## config.mk

```make
export PLATFORM = asap7
export DESIGN_NAME = wreg_dest_pipe_flat
export DESIGN_NICKNAME = d
export VERILOG_FILES = /design/src/rtl/wreg_dest_pipe_if.sv /design/src/rtl/wreg_dest_pipe.sv /design/src/flat_wrapper.sv
export SDC_FILE = /design/constraint.sdc
export NUM_CORES = 1
export LEC_CHECK = 0
export ABC_CLOCK_PERIOD_IN_PS = 230
export BUFFER_PORTS_ARGS = -buffer_cell BUFx4_ASAP7_75t_R
export CAP_MARGIN = 20
export CORE_UTILIZATION = 50
export CORNER = BC
export DETAILED_ROUTE_END_ITERATION = 12
export PLACE_DENSITY = 0.77
export SLEW_MARGIN = 30
export SYNTH_ARGS = -nofsm -noshare
export SYNTH_HDL_FRONTEND = slang
export SYNTH_SLANG_ARGS = --single-unit
```

## constraint.sdc

```tcl
# times in ps, capacitances in fF
create_clock -name clk -period 230 [get_ports clk]
set_input_delay 11.5 -clock clk [delete_from_list [all_inputs] [get_ports clk]]
set_output_delay 11.5 -clock clk [all_outputs]
set_load 1 [all_outputs]
```

## src/rtl/wreg_dest_pipe_if.sv

```systemverilog
// wreg_dest_pipe_if: decode-side bundle for the write-destination pipe.
//   master: the decode stage; it drives the instruction fields, the stall
//           and flush controls, and the source registers used for the
//           hazard compare. It receives the writeback and hazard results.
//   slave : the pipe itself.
//   Signals: rt, rd, regdst, wreg, jal, stall, flush, rs_q, rt_q (decode ->
//            pipe); wn, we, hz_rs, hz_rt, inflight (pipe -> decode).
interface wreg_dest_pipe_if #(parameter int AW = 5) ();
  logic [AW-1:0] rt;
  logic [AW-1:0] rd;
  logic          regdst;
  logic          wreg;
  logic          jal;
  logic          stall;
  logic          flush;
  logic [AW-1:0] rs_q;
  logic [AW-1:0] rt_q;
  logic [AW-1:0] wn;
  logic          we;
  logic          hz_rs;
  logic          hz_rt;
  logic [3:0]    inflight;

  modport master (
    output rt, rd, regdst, wreg, jal, stall, flush, rs_q, rt_q,
    input  wn, we, hz_rs, hz_rt, inflight
  );

  modport slave (
    input  rt, rd, regdst, wreg, jal, stall, flush, rs_q, rt_q,
    output wn, we, hz_rs, hz_rt, inflight
  );
endinterface

```

## src/rtl/wreg_dest_pipe.sv

```systemverilog
// wreg_dest_pipe: carries the register-file write destination of each
// decoded instruction from decode to writeback through DEPTH stages.
//   clk   : rising-edge clock
//   clrn  : asynchronous active-low reset
//   bus   : wreg_dest_pipe_if.slave
//           rt/rd/regdst/wreg/jal form the entry, stall holds all stages,
//           flush replaces the decode entry with a bubble (wins over stall),
//           rs_q/rt_q are compared against every in-flight destination.
//           wn/we are the registered last stage, inflight counts the valid
//           entries.
// Optional feature macro: WREG_HAZARD_EN builds the hz_rs/hz_rt compare;
// without it both outputs are tied low.
module wreg_dest_pipe #(
  parameter int            AW       = 5,
  parameter int            DEPTH    = 3,
  parameter logic [AW-1:0] LINK_REG = '1
) (
  input logic             clk,
  input logic             clrn,
  wreg_dest_pipe_if.slave bus
);

  typedef struct packed {
    logic          v;
    logic [AW-1:0] d;
  } ent_t;

  ent_t [DEPTH-1:0] pipe;
  ent_t             in_ent;
  ent_t             ld_ent;
  logic [AW-1:0]    dsel;
  logic             move;
  logic             inc;
  logic             dec;
  logic [3:0]       cnt;

  // An entry for r0 is never valid, and an invalid entry always carries
  // dest 0 so downstream compares never see stale register numbers.
  always_comb begin
    dsel     = bus.jal ? LINK_REG : (bus.regdst ? bus.rd : bus.rt);
    in_ent.v = (bus.wreg | bus.jal) && (dsel != '0);
    in_ent.d = in_ent.v ? dsel : '0;
  end

  // Flush still lets the older stages drain, even under stall.
  assign move   = bus.flush | ~bus.stall;
  assign ld_ent = bus.flush ? '0 : in_ent;
  assign inc    = ld_ent.v;
  assign dec    = pipe[DEPTH-1].v;

  always_ff @(posedge clk or negedge clrn) begin
    if (!clrn) begin
      pipe <= '0;
      cnt  <= '0;
    end else if (move) begin
      pipe[0] <= ld_ent;
      for (int i = DEPTH - 1; i > 0; i--) pipe[i] <= pipe[i-1];
      case ({inc, dec})
        2'b10:   cnt <= cnt + 4'd1;
        2'b01:   cnt <= cnt - 4'd1;
        default: cnt <= cnt;
      endcase
    end
  end

  assign bus.wn       = pipe[DEPTH-1].d;
  assign bus.we       = pipe[DEPTH-1].v;
  assign bus.inflight = cnt;

`ifdef WREG_HAZARD_EN
  always_comb begin
    bus.hz_rs = 1'b0;
    bus.hz_rt = 1'b0;
    for (int i = 0; i < DEPTH; i++) begin
      if (pipe[i].v && pipe[i].d == bus.rs_q) bus.hz_rs = 1'b1;
      if (pipe[i].v && pipe[i].d == bus.rt_q) bus.hz_rt = 1'b1;
    end
    // r0 is never a real dependency
    if (bus.rs_q == '0) bus.hz_rs = 1'b0;
    if (bus.rt_q == '0) bus.hz_rt = 1'b0;
  end
`else
  logic unused_hz_src;
  assign unused_hz_src = ^{bus.rs_q, bus.rt_q};
  assign bus.hz_rs     = 1'b0;
  assign bus.hz_rt     = 1'b0;
`endif

endmodule

```

## src/flat_wrapper.sv

```systemverilog
// flat-port wrapper written by rule: the top's interface ports become plain ports
module wreg_dest_pipe_flat 
#(
  parameter int            AW       = 5,
  parameter int            DEPTH    = 3,
  parameter logic [AW-1:0] LINK_REG = '1
)
  (clk, clrn, bus_rt, bus_rd, bus_regdst, bus_wreg, bus_jal, bus_stall, bus_flush, bus_rs_q, bus_rt_q, bus_wn, bus_we, bus_hz_rs, bus_hz_rt, bus_inflight);
  wreg_dest_pipe_if #(.AW(AW)) bus_i ();
  input logic clk;
  input logic clrn;
  input wire logic [$bits(bus_i.rt)-1:0] bus_rt;
  input wire logic [$bits(bus_i.rd)-1:0] bus_rd;
  input wire logic [$bits(bus_i.regdst)-1:0] bus_regdst;
  input wire logic [$bits(bus_i.wreg)-1:0] bus_wreg;
  input wire logic [$bits(bus_i.jal)-1:0] bus_jal;
  input wire logic [$bits(bus_i.stall)-1:0] bus_stall;
  input wire logic [$bits(bus_i.flush)-1:0] bus_flush;
  input wire logic [$bits(bus_i.rs_q)-1:0] bus_rs_q;
  input wire logic [$bits(bus_i.rt_q)-1:0] bus_rt_q;
  output wire logic [$bits(bus_i.wn)-1:0] bus_wn;
  output wire logic [$bits(bus_i.we)-1:0] bus_we;
  output wire logic [$bits(bus_i.hz_rs)-1:0] bus_hz_rs;
  output wire logic [$bits(bus_i.hz_rt)-1:0] bus_hz_rt;
  output wire logic [$bits(bus_i.inflight)-1:0] bus_inflight;
  assign bus_i.rt = bus_rt;
  assign bus_i.rd = bus_rd;
  assign bus_i.regdst = bus_regdst;
  assign bus_i.wreg = bus_wreg;
  assign bus_i.jal = bus_jal;
  assign bus_i.stall = bus_stall;
  assign bus_i.flush = bus_flush;
  assign bus_i.rs_q = bus_rs_q;
  assign bus_i.rt_q = bus_rt_q;
  assign bus_wn = bus_i.wn;
  assign bus_we = bus_i.we;
  assign bus_hz_rs = bus_i.hz_rs;
  assign bus_hz_rt = bus_i.hz_rt;
  assign bus_inflight = bus_i.inflight;
  wreg_dest_pipe #(.AW(AW), .DEPTH(DEPTH), .LINK_REG(LINK_REG)) u_core (.clk(clk), .clrn(clrn), .bus(bus_i));
endmodule
```

# Word level (Yosys, flattened, before mapping)
# Index checks and enable logic that the tools add are counted.
dict set report word_totals {
  ff_bits 22
  in_bits 27
  out_inout_bits 12
  elab_cells 23
}
dict set report classes {
  add_sub_neg 2
  n_eq_ne 2
  muxes 5
  bitwise_logic 3
  reduce_logical 4
}
# operator n
set ops {}
lappend ops {{5-bit 2-to-1 mux} 3}
lappend ops {{4-bit one-hot mux with 2 select lines} 1}
lappend ops {{6-bit 2-to-1 mux} 1}
lappend ops {{5-bit nonzero test} 1}
lappend ops {{4-bit by 1-bit adder with 4-bit output, second input constant} 1}
lappend ops {{4-bit by 1-bit subtractor with 4-bit output, second input constant} 1}
lappend ops {{2-bit by 1-bit equality test with 1-bit output, second input constant} 1}
lappend ops {{2-bit equality test, second input constant} 1}
lappend ops {{1-bit OR} 2}
lappend ops {{2-bit AND reduction} 1}
lappend ops {{2-bit nonzero test} 1}
lappend ops {{1-bit logical AND} 1}
lappend ops {{1-bit NOT} 1}

# Logic depth before layout (Yosys ltp)
# Gate-level depths: netlist (run 1).
dict set report depth {
  ltp_word 9
  ltp_mapped 8
  ltp_nobuf 8
}

# Worst setup path after synthesis (run 1)
# OpenSTA, ideal clock, no wires.
dict set report synth_path {
  path_kind {input to register}
  from {input port bus_regdst}
  to {register u_core.cnt[2] (netlist: u_core.bus.inflight[2])}
  setup_time_ps 14.7
  t_arrival_ps 166.8
  t_required_ps 215.3
  slack_ps 48.5
  cell_stages 8
  n_path_buf 1
  path_cell_list {BUFx6f > AO32x1 > AO31x2 > AND2x2 > FAx1 > AND3x1 > OAI21x1 > XNOR2x2}
}
dict set report synth_via {
  elab_chain_len 8
  word_cells_on_any_way 10
  cone_classes {eq/ne (2); mux (4); reduce/logical (4)}
}
# element line
set synth_lines {}
lappend synth_lines {{from (decl)} flat_wrapper.sv:14} ;# input wire logic [$bits(bus_i.regdst)-1:0] bus_regdst;
lappend synth_lines {{5-bit 2-to-1 mux * (2 in a row)} wreg_dest_pipe.sv:40} ;# dsel = bus.jal ? LINK_REG : (bus.regdst ? bus.rd : bus.rt);
lappend synth_lines {{5-bit nonzero test *} wreg_dest_pipe.sv:41} ;# in_ent.v = (bus.wreg | bus.jal) && (dsel != '0);
lappend synth_lines {{1-bit logical AND *} wreg_dest_pipe.sv:41}
lappend synth_lines {{6-bit 2-to-1 mux *} wreg_dest_pipe.sv:47} ;# assign ld_ent = bus.flush ? '0 : in_ent;
lappend synth_lines {{2-bit equality test / 2-bit by 1-bit equality test with 1-bit output (equally long branches)} wreg_dest_pipe.sv:58} ;# case ({inc, dec})
lappend synth_lines {{2-bit nonzero test (no line)} n/a}
lappend synth_lines {{2-bit AND reduction (no line)} n/a}
lappend synth_lines {{to (signal assigned)} wreg_dest_pipe.sv:59} ;# 2'b10: cnt <= cnt + 4'd1;
lappend synth_lines {{to (signal assigned)} wreg_dest_pipe.sv:60} ;# 2'b01: cnt <= cnt - 4'd1;
lappend synth_lines {{to (signal assigned)} wreg_dest_pipe.sv:61} ;# default: cnt <= cnt;
lappend synth_lines {{to (decl)} wreg_dest_pipe.sv:35} ;# logic [3:0] cnt;
# Every way passes the cells marked *; elsewhere a longest branch is shown, timed or not.
# A chain may end at the register's enable or synchronous reset.

# Worst setup path in the final report (run 1)
dict set report layout_path {
  from {register u_core.pipe (netlist bit u_core.bus.we)}
  to {register u_core.cnt[3] (netlist: u_core.bus.inflight[3])}
}
dict set report layout_via {
  elab_chain_len 3
  word_cells_on_any_way 5
  cone_classes {eq/ne (2); mux (1); reduce/logical (2)}
}
# element line
set layout_lines {}
lappend layout_lines {{from (decl)} wreg_dest_pipe.sv:28} ;# ent_t [DEPTH-1:0] pipe;
lappend layout_lines {{2-bit equality test / 2-bit by 1-bit equality test with 1-bit output (equally long branches)} wreg_dest_pipe.sv:58}
lappend layout_lines {{2-bit nonzero test (no line)} n/a}
lappend layout_lines {{2-bit AND reduction (no line)} n/a}
# Several ways; a longest one is shown, not always the timed one.

==> flow_summary.toml, run 1 <==
[clocking]
cts_root_buffer = "BUFx2"
clk_path_buf_depth = 2
cts_tree = "done"
ctsHtreeMaxLevel = 1
clock_sinks = 22
cts_resized = 0
cts.clk_slew.worst_paths_ps = 24
clk_latency_ps = 33
cts_buffers = 3

[setup_path]
crit_chain = "INVx2 > AND4x1 > AND4x2 > OR3x4 > OA211x2 > XNOR2x1"
cp_num_cells = 6
r2r_slack_ps = 50
cp_slowest_cell = "DFFASRHQNx1"
path_class = "reg -> reg"
reg2reg_depth = 6
worstSetupEndpoint = "u_core.bus.inflight[3]$_DFFE_PN0P_"
required_ps = 253
timing.rr.start = "u_core.bus.we$_DFFE_PN0P_"
path_buf_inv = 1
worstPathMaxFanout = 8
cpLargestDelayFamily = "simple AND/OR/NAND/NOR gates"
arrival_ps = 203
cp-start-kind = "flop"
slowest_delay_ps = 47
startpoint = "u_core.bus.we$_DFFE_PN0P_"
cp-end-kind = "flop"
reg2reg_to = "u_core.bus.inflight[3]$_DFFE_PN0P_"

[power_and_ir_drop]
ir_worst_vdd_uv = 3490
power.leakage_nw = 10.7
power_density_mw_per_mm2 = 17600

[placement]
hpwlAfterDp_um = 234
dp.cells = 214
place_congestion = 0.526
port_buffers = 26
placed_area_um2 = 22.7

[sta]
period_minus_slack_ps = 180
tns_ps = 0
setup_viol = 0
tightest_slew_ps = 69.0
clock.fmax_ghz = 5.56
rsz0062_at_grt = "false"
post-route-period-util = 0.782
slew_viol_final = 0
finClkSkew_ps = 1.88
hold_viol = 0
relSlewSlack = 0.785

[cells_and_area]
fin_cells = 222
num_antenna_cells = 0
drive_gt1_frac = 0.331
design_area_um2 = 23.3
n_fill_cell = 205
syn_to_final_growth_pct = 25.9
nets = 208

[die]
row_count = 22
dieArea_um2 = 65.3
die_height_um = 8.08
core_um2 = 35.9
dieWidth_um = 8.08
pin_count = 39
initial_utilization = 0.515

[routing]
vias_per_cell = 5.41
antenna_left = 0
wl_um = 287
dr.first_iter.drc_count = 22
wl_per_cell_um = 1.29
dr_total_vias = 1200
drc_errors = 0
dr.pass1.iters = 2

[yosys]
synth_area_leaders = "DFFASRHQNx1, NAND2x1, OAI21x1, AOI21x1, INVx1"
synth-main-ff-cell = "DFFASRHQNx1"
avgSynthCellArea_um2 = 0.141
synthTopCellsByCount = "DFFASRHQNx1, INVx1, NAND2x1"
ys_seq_area_frac = 0.451
synth-seq-cells = 22
synth_cell_type_count = 29
yosysMostFrequentCell = "DFFASRHQNx1"
synth_top_area_frac = 0.451
synthCells = 131
syn_area_um2 = 18.5
synth_top_area_cell = "DFFASRHQNx1"
yosysWarnings = 1
async_flop_share = 1.00

[grt]
gr-total-overflow = 0
grt_first_pass_wirelength_um = 519
grtUsageTotal = 0.0615
first_global_vias = 1188
grt_start_max_net_pins = 23

[job]
maxCapViolations = 0

[hold_path]
hp-class = "in -> reg"

[run_status]
status = "finished, final reports clean"
## cell families after synthesis
kind of cell	after synthesis	synth area share
AOI/OAI and AO/OA	33	0.209
xor gates and xnor gates	4	0.0363
adders and majority gates	1	0.0110
buffers and inverters	31	0.0986
DFF	22	0.451
other	2	0.00473
and+or+nand+nor	38	0.189
## worst min-delay path, stage by stage
cell	delay [ps]
BUFx2	10
BUFx4	23
OAI21x1	7
## how the worst min path moves through the flow
stage | startpoint | end | cells past startpoint
finish | bus_stall | u_core.pipe[5]$_DFFE_PN0P_ | 3
global route | bus_stall | u_core.pipe[5]$_DFFE_PN0P_ | 3
CTS | bus_stall | u_core.pipe[5]$_DFFE_PN0P_ | 3
detailed placement | clrn | u_core.bus.inflight[2]$_DFFE_PN0P_ | 1
global placement | clrn | u_core.bus.inflight[3]$_DFFE_PN0P_ | 1
floorplan | clrn | u_core.bus.inflight[0]$_DFFE_PN0P_ | 0
## timing repair
action                    in CTS  in global routing
hold endpoints to repair      24                  0
hold buffers                   5                  0
setup buffers                  0                  0
## layout make-up
class	count	area [um2]	area share
sequential	22	8.34	0.358
multi-input combinational	76	8.24	0.354
timing repair buffer	33	3.19	0.137
tap	44	1.28	0.0551
tie	24	1.05	0.0451
inverter	20	0.948	0.0407
clock buffer	3	0.219	0.00940
## layout by cell type (no fill, tap or decap)
cell,count
AND3x1,8
INVx2,2
OAI21x1,8
AND4x2,1
BUFx2,8
AOI21x1,7
BUFx3,2
NOR2x1,5
DFFASRHQNx1,22
OR3x2,1
INVx1,17
AND2x2,2
NOR3x1,1
AND4x1,1
XNOR2x2,2
OA211x2,5
OR3x1,6
INVx4,1
TIEHIx1,22
OA21x2,7
AO21x1,2
FAx1,1
XNOR2x1,2
OR3x4,1
AO32x1,2
AO31x2,1
TIELOx1,2
NAND2x1,12
BUFx4,26
AOI211x1,1
## report_power, final
part	leakage, nW	switching [W]	internal (W)
clock	0.130	0.0000395	0.0000179
combinational	8.08	0.0000784	0.000101
sequential	2.51	0.0000229	0.000151
total	10.7	0.000141	0.000269
## registers in the layout, indices dropped and copies added (netlist names)
name and flops:
u_core.bus.we 1, u_core.bus.inflight 4, u_core.bus.wn 5, u_core.pipe 12
## stage by stage
stage	hold WS [ps]	power, W	worst slack [ps]	utilization
3_5_place_dp	20.8	0.000355	29.4	0.631
2_1_floorplan	-5.40	0.000302	48.5	-
5_1_grt	2.59	0.000426	45.2	0.648
4_1_cts	3.16	0.000413	51.2	0.648
3_3_place_gp	20.6	0.000352	32.1	0.631
6_report	4.72	0.000410	50.2	0.648
## routing by layer
metal	global-route usage	up-vias	wire length (um)
M1	-	490	-
M2	0.131	638	108
M3	0.118	61	141
M4	0.0245	11	25
M5	0.0297	0	12
M6	0	0	0
M7	0	-	0
No activity file was read; power rests on OpenSTA's default activity.
==> inputs of run 2 (changes only) <==
--- a/config.mk
+++ b/config.mk
@@ -5,10 +5,10 @@
 export SDC_FILE = /design/constraint.sdc
 export NUM_CORES = 1
 export LEC_CHECK = 0
-export ABC_CLOCK_PERIOD_IN_PS = 230
+export ABC_CLOCK_PERIOD_IN_PS = 148
 export BUFFER_PORTS_ARGS = -buffer_cell BUFx4_ASAP7_75t_R
 export CAP_MARGIN = 20
-export CORE_UTILIZATION = 50
+export CORE_UTILIZATION = 48
 export CORNER = BC
 export DETAILED_ROUTE_END_ITERATION = 12
 export PLACE_DENSITY = 0.77
==> constraint.sdc (replaced) <==
# times in ps, capacitances in fF
create_clock -name clk -period 148 [get_ports clk]
set_input_delay 7.4 -clock clk [delete_from_list [all_inputs] [get_ports clk]]
set_output_delay 7.4 -clock clk [all_outputs]
set_load 1 [all_outputs]
==> flow_summary.toml, run 2 (synthesized netlist as in run 1, its figures left out) <==
[grt]
grt_start_max_net_pins = 23
grt_first_pass_wirelength_um = 552
grtUsageTotal = 0.0656
first_global_vias = 1299
gr-total-overflow = 0

[cells_and_area]
final_cell_mix = "BUFx4, DFFASRHQNx1, TIEHIx1, BUFx3, INVx1"
largest_register_ffs = 12
fin_cells = 241
drive_gt1_frac = 0.401
syn_to_final_growth_pct = 35.5
largest_register = "u_core.pipe"
design_area_um2 = 25.0
layout_commonest_cell = "BUFx4"
num_antenna_cells = 0
nets = 226
utilization = 0.685

[placement]
dp.cells = 231
port_buffers = 26
hpwlAfterDp_um = 271
placed_area_um2 = 24.3
place_congestion = 0.519

[sta]
finClkSkew_ps = 2.95
post-route-period-util = 1.13
period_minus_slack_ps = 168
clock.fmax_ghz = 5.96
relSlewSlack = 0.789
rsz0062_at_grt = "true"
slew_viol_final = 0
setup_viol = 5
hold_viol = 0
setup_ws_ps = -19.7
tightest_slew_ps = 67.6

[run_status]
violations = "setup timing"
status = "finished with violations"

[die]
dieWidth_um = 8.21
core_um2 = 36.6
pin_count = 39
dieArea_um2 = 67.3
initial_utilization = 0.506
die_height_um = 8.21
row_count = 22

[clocking]
cts_root_buffer = "BUFx2"
clock_sinks = 22
clk_latency_ps = 35
clk_path_buf_depth = 2
cts_buffers = 3
cts_tree = "done"
ctsHtreeMaxLevel = 1
cts.clk_slew.worst_paths_ps = 28

[routing]
wl_um = 323
vias_per_cell = 5.45
dr.pass1.iters = 2
drc_errors = 0
dr.first_iter.drc_count = 20
antenna_left = 0
dr_total_vias = 1313
wl_per_cell_um = 1.34

[setup_path]
cp-start-kind = "flop"
required_ps = 172
r2r_slack_ps = -20
reg2reg_depth = 5
worstPathMaxFanout = 3
arrival_ps = 192
cp-end-kind = "flop"
path_class = "reg -> reg"

[power_and_ir_drop]
power_density_mw_per_mm2 = 27500
power.leakage_nw = 12.2
power_w = 0.000690
ir_worst_vdd_uv = 6720

[hold_path]
hp-class = "in -> async"

[job]
maxCapViolations = 0
## run 2: through the flow
step	setup TNS (ps)	setup WS [ps]	hold slack [ps]
2_1_floorplan	-64.9	-27.6	-9.50
3_3_place_gp	-109	-36.1	16.7
3_5_place_dp	-128	-41.5	16.8
4_1_cts	-55.2	-19.5	1.44
5_1_grt	-76.6	-23.0	4.13
6_report	-52.8	-19.7	4.72
## run 2: worst paths after layout
path | startpoint | end
max | u_core.bus.inflight[0]$_DFFE_PN0P_ | u_core.bus.inflight[3]$_DFFE_PN0P_
min | clrn | u_core.bus.wn[2]$_DFFE_PN0P_
max reg2reg | u_core.bus.inflight[0]$_DFFE_PN0P_ | u_core.bus.inflight[3]$_DFFE_PN0P_
min reg2reg | u_core.pipe[5]$_DFFE_PN0P_ | u_core.pipe[11]$_DFFE_PN0P_
max in group asynchronous | clrn | u_core.bus.we$_DFFE_PN0P_
min in group clk | bus_stall | u_core.pipe[2]$_DFFE_PN0P_
## run 2: cell type report
type,count,area (um2)
inverters,20,0.962
multi-input cells,76,8.30
clock buffers,3,0.219
repair buffers,51,4.83
flip-flops and latches,22,8.34
tie cells,24,1.05
fillers,188,11.5
clock inverters,1,0.0729
well taps,44,1.28
## run 2: layer usage
metal  global-route usage  wire [um]  part of all wire  up-vias
M5                 0.0380         15             0.046        0
M2                  0.121        106              0.33      702
M7                      0          0                 0        -
M6                      0          0                 0        0
M3                  0.140        171              0.53       74
M4                 0.0233         30             0.093       10
M1                      -          -                 -      527
## run 2: what timing repair did
item                                    in CTS  in global routing
endpoints found under the hold margin       28                  1
pin swaps                                    2                  3
resized for setup                            0                  1
hold buffers                                 4                  1
setup buffers                                1                  0
endpoints found under the setup margin       5                  6
## run 2: where the power goes
part	switching (W)	internal, W	total, W	leakage [nW]
logic	0.000135	0.000185	0.000320	9.52
clock network	0.0000699	0.0000316	0.000101	0.179
registers	0.0000340	0.000234	0.000268	2.51
total	0.000239	0.000451	0.000690	12.2
## run 2: critical path: stages, from the launching register on
cell and delay [ps]:
DFFASRHQNx1 53, AND4x1 28, AND4x2 25, OR3x4 15, OA211x2 20, XNOR2x1 15
==> inputs of run 3 (changes only) <==
--- a/config.mk
+++ b/config.mk
@@ -6,12 +6,13 @@
 export NUM_CORES = 1
 export LEC_CHECK = 0
 export ABC_CLOCK_PERIOD_IN_PS = 148
-export BUFFER_PORTS_ARGS = -buffer_cell BUFx4_ASAP7_75t_R
 export CAP_MARGIN = 20
-export CORE_UTILIZATION = 48
+export CORE_UTILIZATION = 50
 export CORNER = BC
+export CTS_CLUSTER_SIZE = 28
 export DETAILED_ROUTE_END_ITERATION = 12
-export PLACE_DENSITY = 0.77
+export DONT_BUFFER_PORTS = 1
+export PLACE_DENSITY = 0.7
 export SLEW_MARGIN = 30
 export SYNTH_ARGS = -nofsm -noshare
 export SYNTH_HDL_FRONTEND = slang
==> flow_summary.toml, run 3 (synthesized netlist as in run 1, its figures left out) <==
[power_and_ir_drop]
p_int_w = 0.000428
ir_worst_vdd_uv = 6750
power.leakage_nw = 11.5
pwr-share-seq = 0.405
combPwrFrac = 0.437
switching_share = 0.351
switchingPower_w = 0.000231
power_density_mw_per_mm2 = 27400
pwr-share-clk = 0.158

[cells_and_area]
nets = 222
num_antenna_cells = 0
final-seq-area_um2 = 8.34
syn_to_final_growth_pct = 30.1
utilization = 0.669
n_fill_cell = 208
final_cell_mix = "BUFx2, DFFASRHQNx1, TIEHIx1, BUFx3, INVx1"
fin_cells = 237
design_area_um2 = 24.0
multi_input_area_um2 = 8.30
drive_gt1_frac = 0.383
layout_commonest_cell = "BUFx2"
largest_register_ffs = 12
largest_register = "u_core.pipe"

[job]
maxCapViolations = 0

[sta]
period_minus_slack_ps = 171
slew_viol_final = 0
post-route-period-util = 1.15
relSlewSlack = 0.786
hold_viol = 0
setup_ws_ps = -22.6
whs_ps = 0.235
rsz0062_at_grt = "true"
setup_viol = 4
finClkSkew_ps = 3.22
clock.fmax_ghz = 5.86
tightest_slew_ps = 68.5

[placement]
hpwlAfterDp_um = 246
dp.cells = 203
place_congestion = 0.528
placed_area_um2 = 21.4
port_buffers = 0

[routing]
wl_per_cell_um = 1.42
vias_per_cell = 5.62
topRoutingLayerUsed = "M5"
wl_m2_um = 120
route.m4.wl_um = 34
drc_errors = 0
dr.pass1.iters = 2
dr_total_vias = 1332
dr.first_iter.drc_count = 15
wl_um = 337
antenna_left = 0
m3WireLength_um = 165

[grt]
first_global_vias = 1291
grtUsageTotal = 0.0677
gr-total-overflow = 0
grt_start_max_net_pins = 23
grt_first_pass_wirelength_um = 569

[die]
pin_count = 39
die_height_um = 8.08
row_count = 22
dieWidth_um = 8.08
core_um2 = 35.9
dieArea_um2 = 65.3
initial_utilization = 0.515

[run_status]
status = "finished with violations"
violations = "setup timing"

[hold_path]
hp-class = "in -> async"

[setup_path]
reg2reg_depth = 6
reg2reg_to = "u_core.bus.inflight[3]$_DFFE_PN0P_"
arrival_ps = 195
cp-end-kind = "flop"
crit_chain = "INVx2 > AND4x1 > AND4x2 > OR3x4 > OA211x2 > XNOR2x1"
timing.rr.start = "u_core.bus.we$_DFFE_PN0P_"
r2r_slack_ps = -23
path_buf_inv = 1
required_ps = 173
cpLargestDelayFamily = "simple AND/OR/NAND/NOR gates"
cp-start-kind = "flop"
cp_slowest_cell = "DFFASRHQNx1"
worstPathMaxFanout = 3
slowest_delay_ps = 46
path_class = "reg -> reg"

[clocking]
cts_root_buffer = "BUFx2"
clk_path_buf_depth = 2
cts_buffers = 3
clock_sinks = 22
cts.clk_slew.worst_paths_ps = 29
ctsHtreeMaxLevel = 1
cts_tree = "done"
clk_latency_ps = 36
run 3: final cells by class:
type / instances / area share
multi-input combinational: 76 / 0.345
clock inverter: 1 / 0.00303
clock buffer: 3 / 0.00910
tie: 24 / 0.0437
tap: 44 / 0.0534
timing repair buffer: 47 / 0.159
inverter: 20 / 0.0394
sequential: 22 / 0.347
run 3: how the worst max path moves through the flow:
stage | start | to | slack, ps | cells after the start
2_1_floorplan | bus_regdst | u_core.bus.inflight[2]$_DFFE_PN0P_ | -28 | 8
3_3_place_gp | u_core.bus.we$_DFFE_PN0P_ | u_core.bus.inflight[3]$_DFFE_PN0P_ | -17 | 6
3_5_place_dp | u_core.bus.we$_DFFE_PN0P_ | u_core.bus.inflight[3]$_DFFE_PN0P_ | -20 | 6
4_1_cts | u_core.bus.we$_DFFE_PN0P_ | u_core.bus.inflight[3]$_DFFE_PN0P_ | -21 | 6
5_1_grt | u_core.bus.we$_DFFE_PN0P_ | u_core.bus.inflight[3]$_DFFE_PN0P_ | -26 | 6
6_report | u_core.bus.we$_DFFE_PN0P_ | u_core.bus.inflight[3]$_DFFE_PN0P_ | -23 | 6
run 3: worst register-to-register path, stage delays in order, from the launching register on:
cell	delay (ps)
DFFASRHQNx1	46
INVx2	11
AND4x1	26
AND4x2	27
OR3x4	15
OA211x2	20
XNOR2x1	16
run 3: per-stage QoR:
stage | power [W] | setup WS [ps] | TNS (ps)
final | 0.000659 | -22.6 | -46.1
after global routing | 0.000681 | -25.7 | -62.4
after CTS | 0.000656 | -21.2 | -47.7
after detailed placement | 0.000525 | -20.1 | -38.1
after global placement | 0.000521 | -17.0 | -30.8
after floorplan | 0.000470 | -27.6 | -64.9
run 3: power by group through the flow:
stage | Sequential [W] | Combinational, W | Clock [W]
global route | 0.000270 | 0.000302 | 0.000110
CTS | 0.000267 | 0.000285 | 0.000104
finish | 0.000267 | 0.000288 | 0.000104
detailed placement | 0.000272 | 0.000253 | 0
global placement | 0.000272 | 0.000249 | 0
floorplan | 0.000269 | 0.000201 | 0
run 3: routing by layer:
metal  vias to the layer above  GRT usage
M6                           0          0
M2                         723      0.139
M5                           0     0.0297
M3                          76      0.137
M7                           -          0
M1                         520          -
M4                          13     0.0258
run 3: timing repair:
item,in CTS,in global routing
pin swaps,3,2
endpoints found under the setup margin,2,4
endpoints found under the hold margin,35,0
gates resized for setup,0,2
setup buffers,2,1
hold buffers,27,0
